$ cat config.mk
export PLATFORM = ihp-sg13g2
export DESIGN_NAME = simon_btn_decoder
export DESIGN_NICKNAME = d
export VERILOG_FILES = /design/src/rtl/simon_btn_decoder.sv
export SDC_FILE = /design/constraint.sdc
export NUM_CORES = 1
export LEC_CHECK = 0
export BUFFER_PORTS_ARGS = -buffer_cell sg13g2_buf_2
export CAP_MARGIN = 20
export CORE_UTILIZATION = 44
export DETAILED_ROUTE_END_ITERATION = 8
export HOLD_SLACK_MARGIN = 0.12
export PLACE_DENSITY = 0.62
export SYNTH_ARGS = -nofsm -noshare
export SYNTH_HDL_FRONTEND = slang
export SYNTH_SLANG_ARGS = --single-unit
$ cat constraint.sdc
create_clock -name clk -period 3.32 [get_ports clk]
set_input_delay 0.664 -clock clk [delete_from_list [all_inputs] [get_ports clk]]
set_output_delay 0.664 -clock clk [all_outputs]
set_load 0.01 [all_outputs]
$ cat src/rtl/simon_btn_decoder.sv
// Synchronises, debounces and one-hot-qualifies the four Simon buttons into one press code per physical press.
// Latency: press_valid rises DEBOUNCE_CYCLES+3 edges after btn goes stable; held with a stable code until press_ready.
module simon_btn_decoder #(
    parameter int unsigned DEBOUNCE_CYCLES = 1000000,
    parameter int unsigned CNT_W           = 20
) (
    input  logic       clk,
    input  logic       reset,
    input  logic [3:0] btn,
    input  logic       en,
    input  logic       press_ready,
    output logic       press_valid,
    output logic [1:0] press_code,
    output logic       multi_err,
    output logic       busy
);

    typedef enum logic [1:0] {
        ST_IDLE,
        ST_ARM,
        ST_VALID,
        ST_RELEASE
    } state_t;

    localparam logic [CNT_W-1:0] CNT_LAST = CNT_W'(DEBOUNCE_CYCLES - 1);

    state_t             state_q, state_d;
    logic [CNT_W-1:0]   cnt_q, cnt_d;
    logic [3:0]         cand_q, cand_d;
    logic [3:0]         btn_meta_q, btn_meta_d;
    logic [3:0]         btn_s_q, btn_s_d;
    logic               press_valid_q, press_valid_d;
    logic [1:0]         press_code_q, press_code_d;
    logic               multi_err_q, multi_err_d;
    logic [1:0]         cand_idx;

    always_comb begin
        case (cand_q)
            4'b0010: cand_idx = 2'd1;
            4'b0100: cand_idx = 2'd2;
            4'b1000: cand_idx = 2'd3;
            default: cand_idx = 2'd0;
        endcase
    end

    always_comb begin
        btn_meta_d    = btn;
        btn_s_d       = btn_meta_q;
        state_d       = state_q;
        cnt_d         = cnt_q;
        cand_d        = cand_q;
        press_valid_d = press_valid_q;
        press_code_d  = press_code_q;
        multi_err_d   = 1'b0;

        case (state_q)
            ST_IDLE: begin
                if (en && (btn_s_q != 4'b0000)) begin
                    state_d = ST_ARM;
                    cand_d  = btn_s_q;
                    cnt_d   = '0;
                end
            end
            ST_ARM: begin
                if (btn_s_q == 4'b0000) begin
                    state_d = ST_IDLE;
                    cnt_d   = '0;
                end else if (btn_s_q != cand_q) begin
                    cand_d = btn_s_q;
                    cnt_d  = '0;
                end else if (cnt_q == CNT_LAST) begin
                    cnt_d = '0;
                    // Chords are flagged and then treated like a consumed press.
                    if ($onehot(cand_q)) begin
                        state_d       = ST_VALID;
                        press_valid_d = 1'b1;
                        press_code_d  = cand_idx;
                    end else begin
                        state_d     = ST_RELEASE;
                        multi_err_d = 1'b1;
                    end
                end else begin
                    cnt_d = cnt_q + CNT_W'(1);
                end
            end
            ST_VALID: begin
                if (press_valid_q && press_ready) begin
                    state_d       = ST_RELEASE;
                    press_valid_d = 1'b0;
                    cnt_d         = '0;
                end
            end
            ST_RELEASE: begin
                if (btn_s_q != 4'b0000) begin
                    cnt_d = '0;
                end else if (cnt_q == CNT_LAST) begin
                    state_d = ST_IDLE;
                    cnt_d   = '0;
                end else begin
                    cnt_d = cnt_q + CNT_W'(1);
                end
            end
            default: begin
                state_d = ST_RELEASE;
                cnt_d   = '0;
            end
        endcase
    end

    always_ff @(posedge clk) begin
        if (reset) begin
            state_q       <= ST_RELEASE;
            cnt_q         <= '0;
            cand_q        <= 4'b0000;
            btn_meta_q    <= 4'b0000;
            btn_s_q       <= 4'b0000;
            press_valid_q <= 1'b0;
            press_code_q  <= 2'd0;
            multi_err_q   <= 1'b0;
        end else begin
            state_q       <= state_d;
            cnt_q         <= cnt_d;
            cand_q        <= cand_d;
            btn_meta_q    <= btn_meta_d;
            btn_s_q       <= btn_s_d;
            press_valid_q <= press_valid_d;
            press_code_q  <= press_code_d;
            multi_err_q   <= multi_err_d;
        end
    end

    assign press_valid = press_valid_q;
    assign press_code  = press_code_q;
    assign multi_err   = multi_err_q;
    assign busy        = (state_q != ST_IDLE);

endmodule

$ cat ihp-sg13g2_excerpts/config.mk
# Excerpt of ihp-sg13g2/config.mk
# The design's config.mk overrides what is set with ?=.
export DONT_USE_CELLS += \
sg13g2_lgcp_1 \
sg13g2_sighold \
sg13g2_slgcp_1 \
sg13g2_dfrbp_2
export MIN_ROUTING_LAYER    ?= Metal2
export MAX_ROUTING_LAYER    ?= Metal5
$ cat ihp-sg13g2_excerpts/tech.lef
# Excerpt of ihp-sg13g2/lef/sg13g2_tech.lef
LAYER Metal2
  TYPE ROUTING ;
  DIRECTION VERTICAL ;
  PITCH 0.48 ;
  WIDTH 0.20 ;
END Metal2
LAYER Metal3
  TYPE ROUTING ;
  DIRECTION HORIZONTAL ;
  PITCH 0.42 ;
  WIDTH 0.20 ;
END Metal3
LAYER Metal4
  TYPE ROUTING ;
  DIRECTION VERTICAL ;
  PITCH 0.48 ;
  WIDTH 0.20 ;
END Metal4
LAYER Metal5
  TYPE ROUTING ;
  DIRECTION HORIZONTAL ;
  PITCH 0.42 ;
  WIDTH 0.20 ;
END Metal5
# Excerpt of ihp-sg13g2/lef/sg13g2_stdcell.lef
SITE CoreSite
  CLASS CORE ;
  SIZE 0.48 BY 3.78 ;
END CoreSite
$ cat ihp-sg13g2_excerpts/setRC.tcl
# Excerpt of ihp-sg13g2/setRC.tcl
# Resistance in kohm and capacitance in pF, per um of wire. Final timing uses extracted values instead.
set_layer_rc -layer Metal2 -resistance 2.53519E-03 -capacitance 1.69121E-04
set_layer_rc -layer Metal3 -resistance 1.54329E-03 -capacitance 1.82832E-04
set_layer_rc -layer Metal4 -resistance 6.31424E-04 -capacitance 1.66454E-04
set_layer_rc -layer Metal5 -resistance 6.84051E-04 -capacitance 8.57431E-05
set_wire_rc -signal -resistance 2.07259E-03 -capacitance 1.73072E-04
set_wire_rc -clock -resistance 2.48603E-03 -capacitance 1.44812E-04
$ cat ihp-sg13g2_excerpts/cells.lib
/* An excerpt, not the whole library; the values are those that the flow read. It holds, for a
   selection of cell families, the type with the most instances after synthesis of the first run. It
   also covers part of the worst setup path after layout of the first run. Some of that path's arcs
   have their delay table, in full. Further tables are examples, with their first few index points
   only. Other cells, attributes and tables are omitted. */
/* ihp-sg13g2/lib/sg13g2_stdcell_typ_1p20V_25C.lib */
library (sg13g2_stdcell_typ_1p20V_25C) {
  delay_model : table_lookup;
  capacitive_load_unit (1,pf);
  leakage_power_unit : "1pW";
  time_unit : "1ns";
  voltage_unit : "1V";
  nom_temperature : 25;
  nom_voltage : 1.2;
  operating_conditions (sg13g2_stdcell_typ_1p20V_25C) {
    process : 1;
    temperature : 25;
    voltage : 1.2;
  }
  lu_table_template (TIMING_DELAY_7x7ds1) {
    variable_1 : input_net_transition;
    variable_2 : total_output_net_capacitance;
  }
  power_lut_template (passive_POWER_7x1ds1) {
    variable_1 : input_transition_time;
  }
  cell (sg13g2_a21oi_1) {
    area : 9.072;
    cell_leakage_power : 114.477;
    pin (Y) {
      direction : "output";
      function : "!((A1*A2)+B1)";
      max_capacitance : 0.3;
    }
    pin (A1) {
      direction : "input";
      capacitance : 0.00301392;
    }
    pin (A2) {
      direction : "input";
      capacitance : 0.00304949;
    }
    pin (B1) {
      direction : "input";
      capacitance : 0.00287829;
    }
  }
  cell (sg13g2_and4_1) {
    area : 14.5152;
    pin (X) {
      direction : "output";
      function : "(A*B*C*D)";
      max_capacitance : 0.3;
      timing () {
        related_pin : "A";
        timing_sense : positive_unate;
        timing_type : combinational;
        cell_rise (TIMING_DELAY_7x7ds1) {
          index_1 ("0.0186, 0.0966, 0.174, 0.3294, 0.6408, 1.263, 2.5074");
          index_2 ("0.001, 0.0234, 0.039, 0.0648, 0.108, 0.18, 0.3");
          values ( \
            "0.113783, 0.19665, 0.242218, 0.314731, 0.434768, 0.634549, 0.966897", \
            "0.14386, 0.227413, 0.2729, 0.345443, 0.465448, 0.665044, 0.997441", \
            "0.168425, 0.252895, 0.298685, 0.371451, 0.491633, 0.691146, 1.02355", \
            "0.205512, 0.291996, 0.338017, 0.410977, 0.531537, 0.730977, 1.06367", \
            "0.258575, 0.351427, 0.397371, 0.469836, 0.589715, 0.788515, 1.12142", \
            "0.332953, 0.439785, 0.486001, 0.559043, 0.678693, 0.87797, 1.20978", \
            "0.438103, 0.566954, 0.618976, 0.693217, 0.813993, 1.01386, 1.3455" \
          );
        }
      }
    }
    pin (A) {
      direction : "input";
      capacitance : 0.00236977;
    }
    pin (B) {
      direction : "input";
      capacitance : 0.00249579;
    }
    pin (C) {
      direction : "input";
      capacitance : 0.00249119;
    }
    pin (D) {
      direction : "input";
      capacitance : 0.00249915;
    }
  }
  cell (sg13g2_dfrbpq_1) {
    area : 48.9888;
    cell_leakage_power : 510.516;
    pin (Q) {
      direction : "output";
      function : "IQ";
      max_capacitance : 0.3;
      timing () {
        related_pin : "CLK";
        timing_sense : non_unate;
        timing_type : rising_edge;
        cell_rise (TIMING_DELAY_7x7ds1) {
          index_1 ("0.0186, 0.0966, 0.174, 0.3294, 0.6408, 1.263, 2.5074");
          index_2 ("0.001, 0.0234, 0.039, 0.0648, 0.108, 0.18, 0.3");
          values ( \
            "0.156312, 0.221556, 0.264872, 0.336742, 0.456284, 0.655461, 0.98727", \
            "0.193883, 0.259702, 0.303134, 0.374646, 0.494267, 0.693571, 1.02603", \
            "0.219552, 0.28525, 0.328671, 0.400172, 0.519756, 0.718981, 1.05283", \
            "0.258003, 0.323679, 0.367198, 0.438686, 0.558207, 0.75734, 1.0894", \
            "0.313349, 0.378983, 0.422406, 0.494019, 0.613563, 0.812697, 1.14462", \
            "0.389671, 0.455303, 0.498808, 0.570266, 0.689911, 0.889149, 1.22102", \
            "0.492522, 0.55849, 0.601935, 0.673454, 0.793027, 0.992345, 1.32417" \
          );
        }
      }
    }
    pin (CLK) {
      direction : "input";
      capacitance : 0.00276968;
      internal_power () {
        rise_power (passive_POWER_7x1ds1) {
          index_1 ("0.0186, 0.0966, 0.174");
          values ( \
            "0.0110468, 0.0106605, 0.0106869" \
          );
        }
      }
    }
    pin (D) {
      direction : "input";
      capacitance : 0.00141962;
    }
    pin (RESET_B) {
      direction : "input";
      capacitance : 0.00508666;
    }
    ff (IQ,IQN) {
      clear : "RESET_B'";
      clocked_on : "CLK";
      next_state : "D";
    }
  }
  cell (sg13g2_inv_1) {
    area : 5.4432;
    cell_leakage_power : 63.0032;
    pin (Y) {
      direction : "output";
      function : "!(A)";
      max_capacitance : 0.3;
    }
    pin (A) {
      direction : "input";
      capacitance : 0.00286745;
    }
  }
  cell (sg13g2_nor2_1) {
    area : 7.2576;
    cell_leakage_power : 82.9235;
    pin (Y) {
      direction : "output";
      function : "!(A+B)";
      max_capacitance : 0.3;
    }
    pin (A) {
      direction : "input";
      capacitance : 0.00304068;
    }
    pin (B) {
      direction : "input";
      capacitance : 0.00291906;
    }
  }
  cell (sg13g2_o21ai_1) {
    area : 9.072;
    cell_leakage_power : 126.64;
    pin (Y) {
      direction : "output";
      function : "!((A1+A2)*B1)";
      max_capacitance : 0.3;
    }
    pin (A1) {
      direction : "input";
      capacitance : 0.00337155;
    }
    pin (A2) {
      direction : "input";
      capacitance : 0.0033406;
    }
    pin (B1) {
      direction : "input";
      capacitance : 0.00320963;
    }
  }
}
* Cells and area after synthesis of the first run, for the excerpt's cell types
Instances and area:
- dfrbpq_1 | count 38, area 1861.6 µm²
- nor2_1 | count 20, area 145.2 µm²
- o21ai_1 | count 14, area 127.0 µm²
- inv_1 | count 12, area 65.3 µm²
- a21oi_1 | count 10, area 90.7 µm²
- and4_1 | count 2, area 29.0 µm²
- other types (27) | count 124, area 1420.6 µm²
- all cells | count 220, area 3739.4 µm²

* Cell delays on the worst setup path of the routed design of the first run
With extracted wires. A load is pins plus wire; the timer also models wire resistance, so a delay can differ from the table's value at that load.
Start of the path: kind flip-flop to flip-flop, clock arrival at the launching flip-flop 0.2248 ns
Arcs:
- dfrbpq_1 | arc CLK->Q, transitions rise->rise, wire delay to the input 0.0000 ns, input slew 0.0409 ns, output load 0.0210 pF, arc delay 0.2253 ns, output arrival 0.4501 ns
- nand4_1 | arc B->Y, transitions rise->fall, wire delay to the input 0.0003 ns, input slew 0.0925 ns, output load 0.0346 pF, arc delay 0.3672 ns, output arrival 0.8176 ns
- nor2_2 | arc B->Y, transitions fall->rise, wire delay to the input 0.0006 ns, input slew 0.3966 ns, output load 0.0149 pF, arc delay 0.1660 ns, output arrival 0.9842 ns
- and4_1 | arc A->X, transitions rise->rise, wire delay to the input 0.0001 ns, input slew 0.1397 ns, output load 0.0298 pF, arc delay 0.2601 ns, output arrival 1.2444 ns
- nand4_1 | arc C->Y, transitions rise->fall, wire delay to the input 0.0004 ns, input slew 0.1383 ns, output load 0.0266 pF, arc delay 0.3261 ns, output arrival 1.5709 ns
- or4_1 | arc C->X, transitions fall->fall, wire delay to the input 0.0002 ns, input slew 0.3144 ns, output load 0.0077 pF, arc delay 0.2710 ns, output arrival 1.8421 ns
- a21oi_2 | arc A2->Y, transitions fall->rise, wire delay to the input 0.0001 ns, input slew 0.0593 ns, output load 0.0037 pF, arc delay 0.0736 ns, output arrival 1.9158 ns
End of the path: arrival time 1.9158 ns, required time 3.4243 ns, path slack 1.5085 ns

==> results by group, run 1 <==
Run status
  • Status: finished, final reports clean

Detailed routing
  • Initial drt markers: slightly above 60
  • Wire per inst: about 19 µm
  • Routed vias/inst: roughly 5.5
  • DR vias: around 1.5k
  • Top Layer Used: Metal4
  • Routed wire length: slightly above 5000 µm
  • Residual DRC: 0
  • Antenna-violating nets left: 0
  • Pre-antenna DRT Iters: 4
  • Wire length on Metal4: about 66 µm
  • DR WL Metal3: around 2300 µm
  • Metal2 wire length: between 2000 and 3000 µm

Pwr
  • Sw Share: approximately 15%
  • Gate power share: under 10%
  • Clk pwr share: 23.5%
  • P_int: 0.739 mW
  • Seq pwr share: approximately 72%
  • Pwr Density: about 210 mW/mm²
  • Pwr Total: just under 0.9 mW
  • Sw power: 0.126 mW
  • P_leak: approximately 270 nW
  • Max VDD drop: 1930 µV

Finish
  • Layout cell share with drive strength beyond 1: around 10%
  • Nets: between 200 and 300
  • Finished Layout Cells: roughly 280
  • Area growth, synth to finish: 11.5%
  • Most frequent cells in the layout: dfrbpq_1 (38), tiehi (38), nor2_1 (20)
  • Core Util, Final: 50.1%
  • Fin area: 0.00417 mm²
  • ANT cells: 0

Logic synthesis
  • Post-synthesis cell count: 220
  • Synthesis-stage register bit count: 38
  • Post-Synthesis Cell Area: between 0.003 and 0.004 mm²
  • Synthesized area per cell: 17.0 µm²
  • Distinct cells, synth: 33
  • Synthesis Warnings: 1
  • Sequential-to-total area share from yosys stat: roughly 50%

STA
  • Setup TNS: 0 ps
  • Min Tclk post-route: 1810 ps
  • Fin. Hold Viols: 0
  • Fmax: 552 MHz
  • Hold_ws: about 260 ps
  • Worst Skew: about 4.1 ps
  • RSZ-0062 raised after global routing: no
  • Post-route setup slack: around 1500 ps
  • Max-fanout violation count: 0
  • Final Slew Violations: 0
  • Slew @ Worst Pin: roughly 400 ps
  • Final number of setup-violating endpoints: 0
  • Part of the cycle the worst path needs: between 50 and 60%
  • Slew HR: 84.2%

Placement
  • Port buffer count: 12
  • Gpl congestion: 0.454
  • Place WS: approximately 1400 ps
  • Placed cells: around 270
  • Placed cell areas: between 0.004 and 0.005 mm²
  • Detailed placement HPWL: between 3000 and 4000 µm

Clock network
  • # clock sinks: 38
  • Clk Latency, worst-skew pair: 230 ps
  • Post-CTS Hold Buffers: 0
  • CTS tree: done
  • H-tree depth: 3
  • Post_cts resized: 0
  • CTS buffer count: 9
  • Post-CTS Setup Inserts: 0
  • Clk slew on worst S/H paths: 40 ps
  • Root Buffer: buf_4
  • Clk buf depth: 2

Global routing
  • Gr usage total: under 10%
  • Grt total ovfl: 0
  • Global-route wire length before repair: ~8800 µm
  • Largest net degree at the start of global routing: 9
  • Initial antenna violation count: 0
  • Vias in the first global route: 1536

Setup path
  • CP arrival: approximately 1900 ps
  • CP Class: flip-flop to flip-flop
  • Startpoint types: flip-flop
  • Critical Path RT: around 3400 ps
  • Worst Path Max Fanout: 7
  • CP endpoint kind: flip-flop

Floorplan
  • Core ar.: between 0.008 and 0.009 mm²
  • Starting density of the core: around 45%
  • Tap Count: 0
  • DIE WIDTH: around 130 µm
  • Rows: 24
  • Die Y: about 130 µm
  • Top Ports: 13
  • Total Die Area: ~0.016 mm²

Min path
  • Hold crit path type: flip-flop to flip-flop

Run
  • Max-Cap Viols: 0
-- power by group through the flow --
| stage | Clock, mW | Sequential, mW | Combinational [mW] |
|---|---|---|---|
| 5_1_grt | 0.234 | 0.625 | 0.0410 |
| 2_1_floorplan | 0 | 0.632 | 0.0295 |
| 3_3_place_gp | 0 | 0.632 | 0.0360 |
| 4_1_cts | 0.213 | 0.625 | 0.0363 |
| 6_report | 0.203 | 0.625 | 0.0364 |
| 3_5_place_dp | 0 | 0.633 | 0.0361 |
-- synth_stat cells, drive strengths merged --
cell,instances,area (µm²)
a21o,1,12.7
a21oi,11,105
a221oi,3,43.5
a22oi,2,21.7
and2,4,36.3
and4,2,29.0
buf,13,163
dfrbpq,38,1860
inv,12,65.3
mux2,4,72.6
nand2,11,83.5
nand2b,9,81.6
nand3,6,54.4
nand3b,5,63.5
nand4,5,54.4
nor2,21,156
nor2b,16,145
nor3,7,70.8
nor4,10,142
o21ai,14,127
or2,3,27.2
or3,2,25.4
or4,4,58.1
tiehi,1,7.26
xnor2,8,116
xor2,8,116
-- state kept, by name (all words and copies together) (netlist names) --
register,count
cand_q,4
press_valid,1
press_code,2
btn_meta_q,4
multi_err,1
state_q,2
btn_s_q,4
cnt_q,20
-- layer usage --
layer	track usage, %	up-vias
Metal3	7.90	18
Metal5	0	-
Metal4	0.0594	0
Metal2	12.3	650
Metal1	-	857
-- layout make-up --
cell class | instances | area, µm²
clock buffer | 9 | 131
fill | 514 | 4150
multi-input combinational | 156 | 1640
sequential | 38 | 1860
clock inverter | 2 | 10.9
timing repair buffer | 22 | 181
inverter | 12 | 65.3
tie | 38 | 276
-- logic make-up after synthesis --
group                     Yosys count  synth area share [%]
muxes                               4                  1.94
other                               1                 0.194
buffers and inverters              25                  6.11
xor gates and xnor gates           16                  6.21
and+or+nand+nor                   105                  27.5
AOI/OAI and AO/OA                  31                  8.30
DFF                                38                  49.8
-- critical path, cell delays in order (launching register included) --
cell and delay (ps):
dfrbpq_1 230, nand4_1 370, nor2_2 170, and4_1 260
nand4_1 330, or4_1 270, a21oi_2 70
-- final timing paths --
check	start	depth (start not counted)	endpoint	slack (ps)
worst max register to register	cnt_q[1]	6	press_code[1]	1510
worst min register to register	btn_meta_q[3]	1	btn_s_q[3]	260
worst min-delay path	btn_meta_q[3]	1	btn_s_q[3]	260
worst max-delay path	cnt_q[1]	6	press_code[1]	1510
Power figures use the tool's default switching activity.
==> inputs of run 2 (changes only) <==
==> constraint.sdc (replaced) <==
create_clock -name clk -period 1.8 [get_ports clk]
set_input_delay 0.36 -clock clk [delete_from_list [all_inputs] [get_ports clk]]
set_output_delay 0.36 -clock clk [all_outputs]
set_load 0.01 [all_outputs]
==> results by group, run 2 (synthesized netlist as in run 1, its figures left out) <==
Min path
  • Hold depth: 1 (unchanged)
  • Hold path start: btn_meta_q[0]
  • Worst Hold End: btn_s_q[0]
  • Hold crit path type: flip-flop to flip-flop

STA
  • Hold_ws: 258 ps (+0.187 ps)
  • Setup TNS: 0 ps (unchanged)
  • Final Slew Violations: 0 (unchanged)
  • Fmax: 656 MHz (+19%)
  • Slew HR: 84.1% (-0.12 points)
  • Fin. Hold Viols: 0 (unchanged)
  • Slew @ Worst Pin: 400 ps (+3.06 ps)
  • Max-fanout violation count: 0 (unchanged)
  • Worst Skew: 2.05 ps (-2.00 ps)
  • Part of the cycle the worst path needs: 84.7% (+30 points)
  • Final number of setup-violating endpoints: 0 (unchanged)
  • Min Tclk post-route: 1520 ps (-287 ps)
  • RSZ-0062 raised after global routing: no

Clock network
  • Post-CTS Setup Inserts: 0 (unchanged)
  • Clk Latency, worst-skew pair: 230 ps (about the same)
  • Root Buffer: buf_4
  • Post-CTS Hold Buffers: 0 (unchanged)
  • # clock sinks: 38 (unchanged)
  • Post_cts resized: 0 (unchanged)
  • CTS buffer count: 9 (unchanged)
  • H-tree depth: 3 (unchanged)
  • CTS tree: done
  • Clk buf depth: 2 (unchanged)
  • Clk slew on worst S/H paths: 40 ps (about the same)

Pwr
  • Pwr Total: 1.60 mW (+85%)
  • Pwr Density: 380 mW/mm² (+83%)
  • P_leak: 266 nW (-0.97%)
  • Max VDD drop: 5610 µV (+190%)

Detailed routing
  • Metal2 wire length: 2760 µm (+0.29%)
  • Wire per inst: 18.3 µm (-1.2%)
  • DR vias: 1571 (+3.0%)
  • Antenna-violating nets left: 0 (unchanged)
  • Routed vias/inst: 5.57 (+1.2%)
  • DR WL Metal3: 2350 µm (+1.6%)
  • Residual DRC: 0 (unchanged)
  • Routed wire length: 5160 µm (+0.57%)
  • Pre-antenna DRT Iters: 3 (-1)
  • Wire length on Metal4: 51 µm (-23%)
  • Initial drt markers: 48 (-23%)

Setup path
  • CP Class: flip-flop to flip-flop
  • CP most frequent cell: nand4_1
  • Setup slack, reg-to-reg: 280 ps (-1230 ps)
  • CP arrival: 1640 ps (-280 ps)
  • R2r endpoint: press_code[1]
  • Crit-path cells: nand4_1 > nor2_2 > and4_1 > nand4_1 > or4_1 > a21oi_2
  • Startpoint types: flip-flop
  • CP max stage cell: nand4_1
  • R2R depth: 6 (unchanged)
  • Family with the most delay on the worst path: simple AND/OR/NAND/NOR gates
  • CP peak stage delay: 310 ps (-60 ps)
  • CP endpoint kind: flip-flop
  • CP bufs+invs: 0 (unchanged)
  • Worst Path Max Fanout: 6 (-1)
  • Reg2Reg Launch Point: cnt_q[0]
  • Critical Path RT: 1910 ps (-1510 ps)

Floorplan
  • Tap Count: 0 (unchanged)
  • Starting density of the core: 45.0% (unchanged)
  • Rows: 24 (unchanged)
  • Core ar.: 0.00832 mm² (unchanged)
  • Total Die Area: 0.0162 mm² (unchanged)
  • DIE WIDTH: 127 µm (unchanged)
  • Die Y: 127 µm (unchanged)
  • Top Ports: 13 (unchanged)

Finish
  • Max reg flops: 20 (unchanged)
  • Footprint of the multi-input gates: 0.00164 mm² (unchanged)
  • Finished Layout Cells: 282 (+1.8%)
  • Register area: 0.00186 mm² (unchanged)
  • Layout cell share with drive strength beyond 1: 9.93% (-0.18 points)
  • Fin area: 0.00420 mm² (+0.87%)
  • Register with the most flip-flops: cnt_q
  • Nets: 290 (+1.8%)
  • Most frequent cells in the layout: dfrbpq_1 (38), tiehi (38), nor2_1 (20)
  • Area growth, synth to finish: 12.4%
  • # fillers: 506 (-1.6%)
  • ANT cells: 0 (unchanged)

Global routing
  • Gr usage total: 5.07% (+0.14 points)
  • Vias in the first global route: 1669 (+8.7%)
  • Global-route wire length before repair: 8960 µm (+2.4%)
  • Largest net degree at the start of global routing: 9 (unchanged)
  • Grt total ovfl: 0 (unchanged)
  • Initial antenna violation count: 0 (unchanged)

Run status
  • Status: finished, final reports clean

Placement
  • Detailed placement HPWL: 3910 µm (+1.9%)
  • Placed cell areas: 0.00406 mm² (+0.90%)
  • Gpl congestion: 0.455 (+0.18%)
  • Port buffer count: 12 (unchanged)
  • Placed cells: 271 (+1.9%)

Run
  • Max-Cap Viols: 0 (unchanged)
[run 2: cell count changes in the layout (fill, tap and decap cells not counted), sizes merged]
cell / delta
buf: +5
[run 2: worst max path at each step]
stage,end,cells past startpoint,start,slack [ps]
final,press_code[1],6,cnt_q[0],280
after floorplan,press_code[1],8,cnt_q[1],490
after detailed placement,press_code[1],6,cnt_q[1],250
after global placement,press_code[1],6,cnt_q[1],260
after global routing,press_code[1],6,cnt_q[1],120
after CTS,press_code[1],6,cnt_q[1],260
[run 2: per-stage QoR]
stage                     utilization (%)  worst slack (ps)
final                                50.5               275
after global routing                 50.5               116
after CTS                            50.5               256
after detailed placement             48.8               254
after global placement               48.8               258
after floorplan                         -               485
[run 2: routing by layer]
metal   up-vias  global-route usage [%]  part of all wire, %
Metal5        -                       0                    0
Metal4        0                       0                 0.99
Metal3       14                    8.39                   46
Metal2      688                    12.4                   53
Metal1      869                       -                    -
[run 2: power breakdown]
group | total (mW) | switching (mW) | internal, mW
Clock | 0.374 | 0.188 | 0.186
Combinational | 0.0689 | 0.0399 | 0.0289
Sequential | 1.15 | 0.00618 | 1.15
Total | 1.60 | 0.234 | 1.36
[run 2: cell type report]
type | instances | area share (%)
multi-input cells | 156 | 39.1
inverters | 12 | 1.55
repair buffers | 27 | 5.18
flip-flops and latches | 38 | 44.3
clock buffers | 9 | 3.11
tie cells | 38 | 6.56
clock inverters | 2 | 0.259
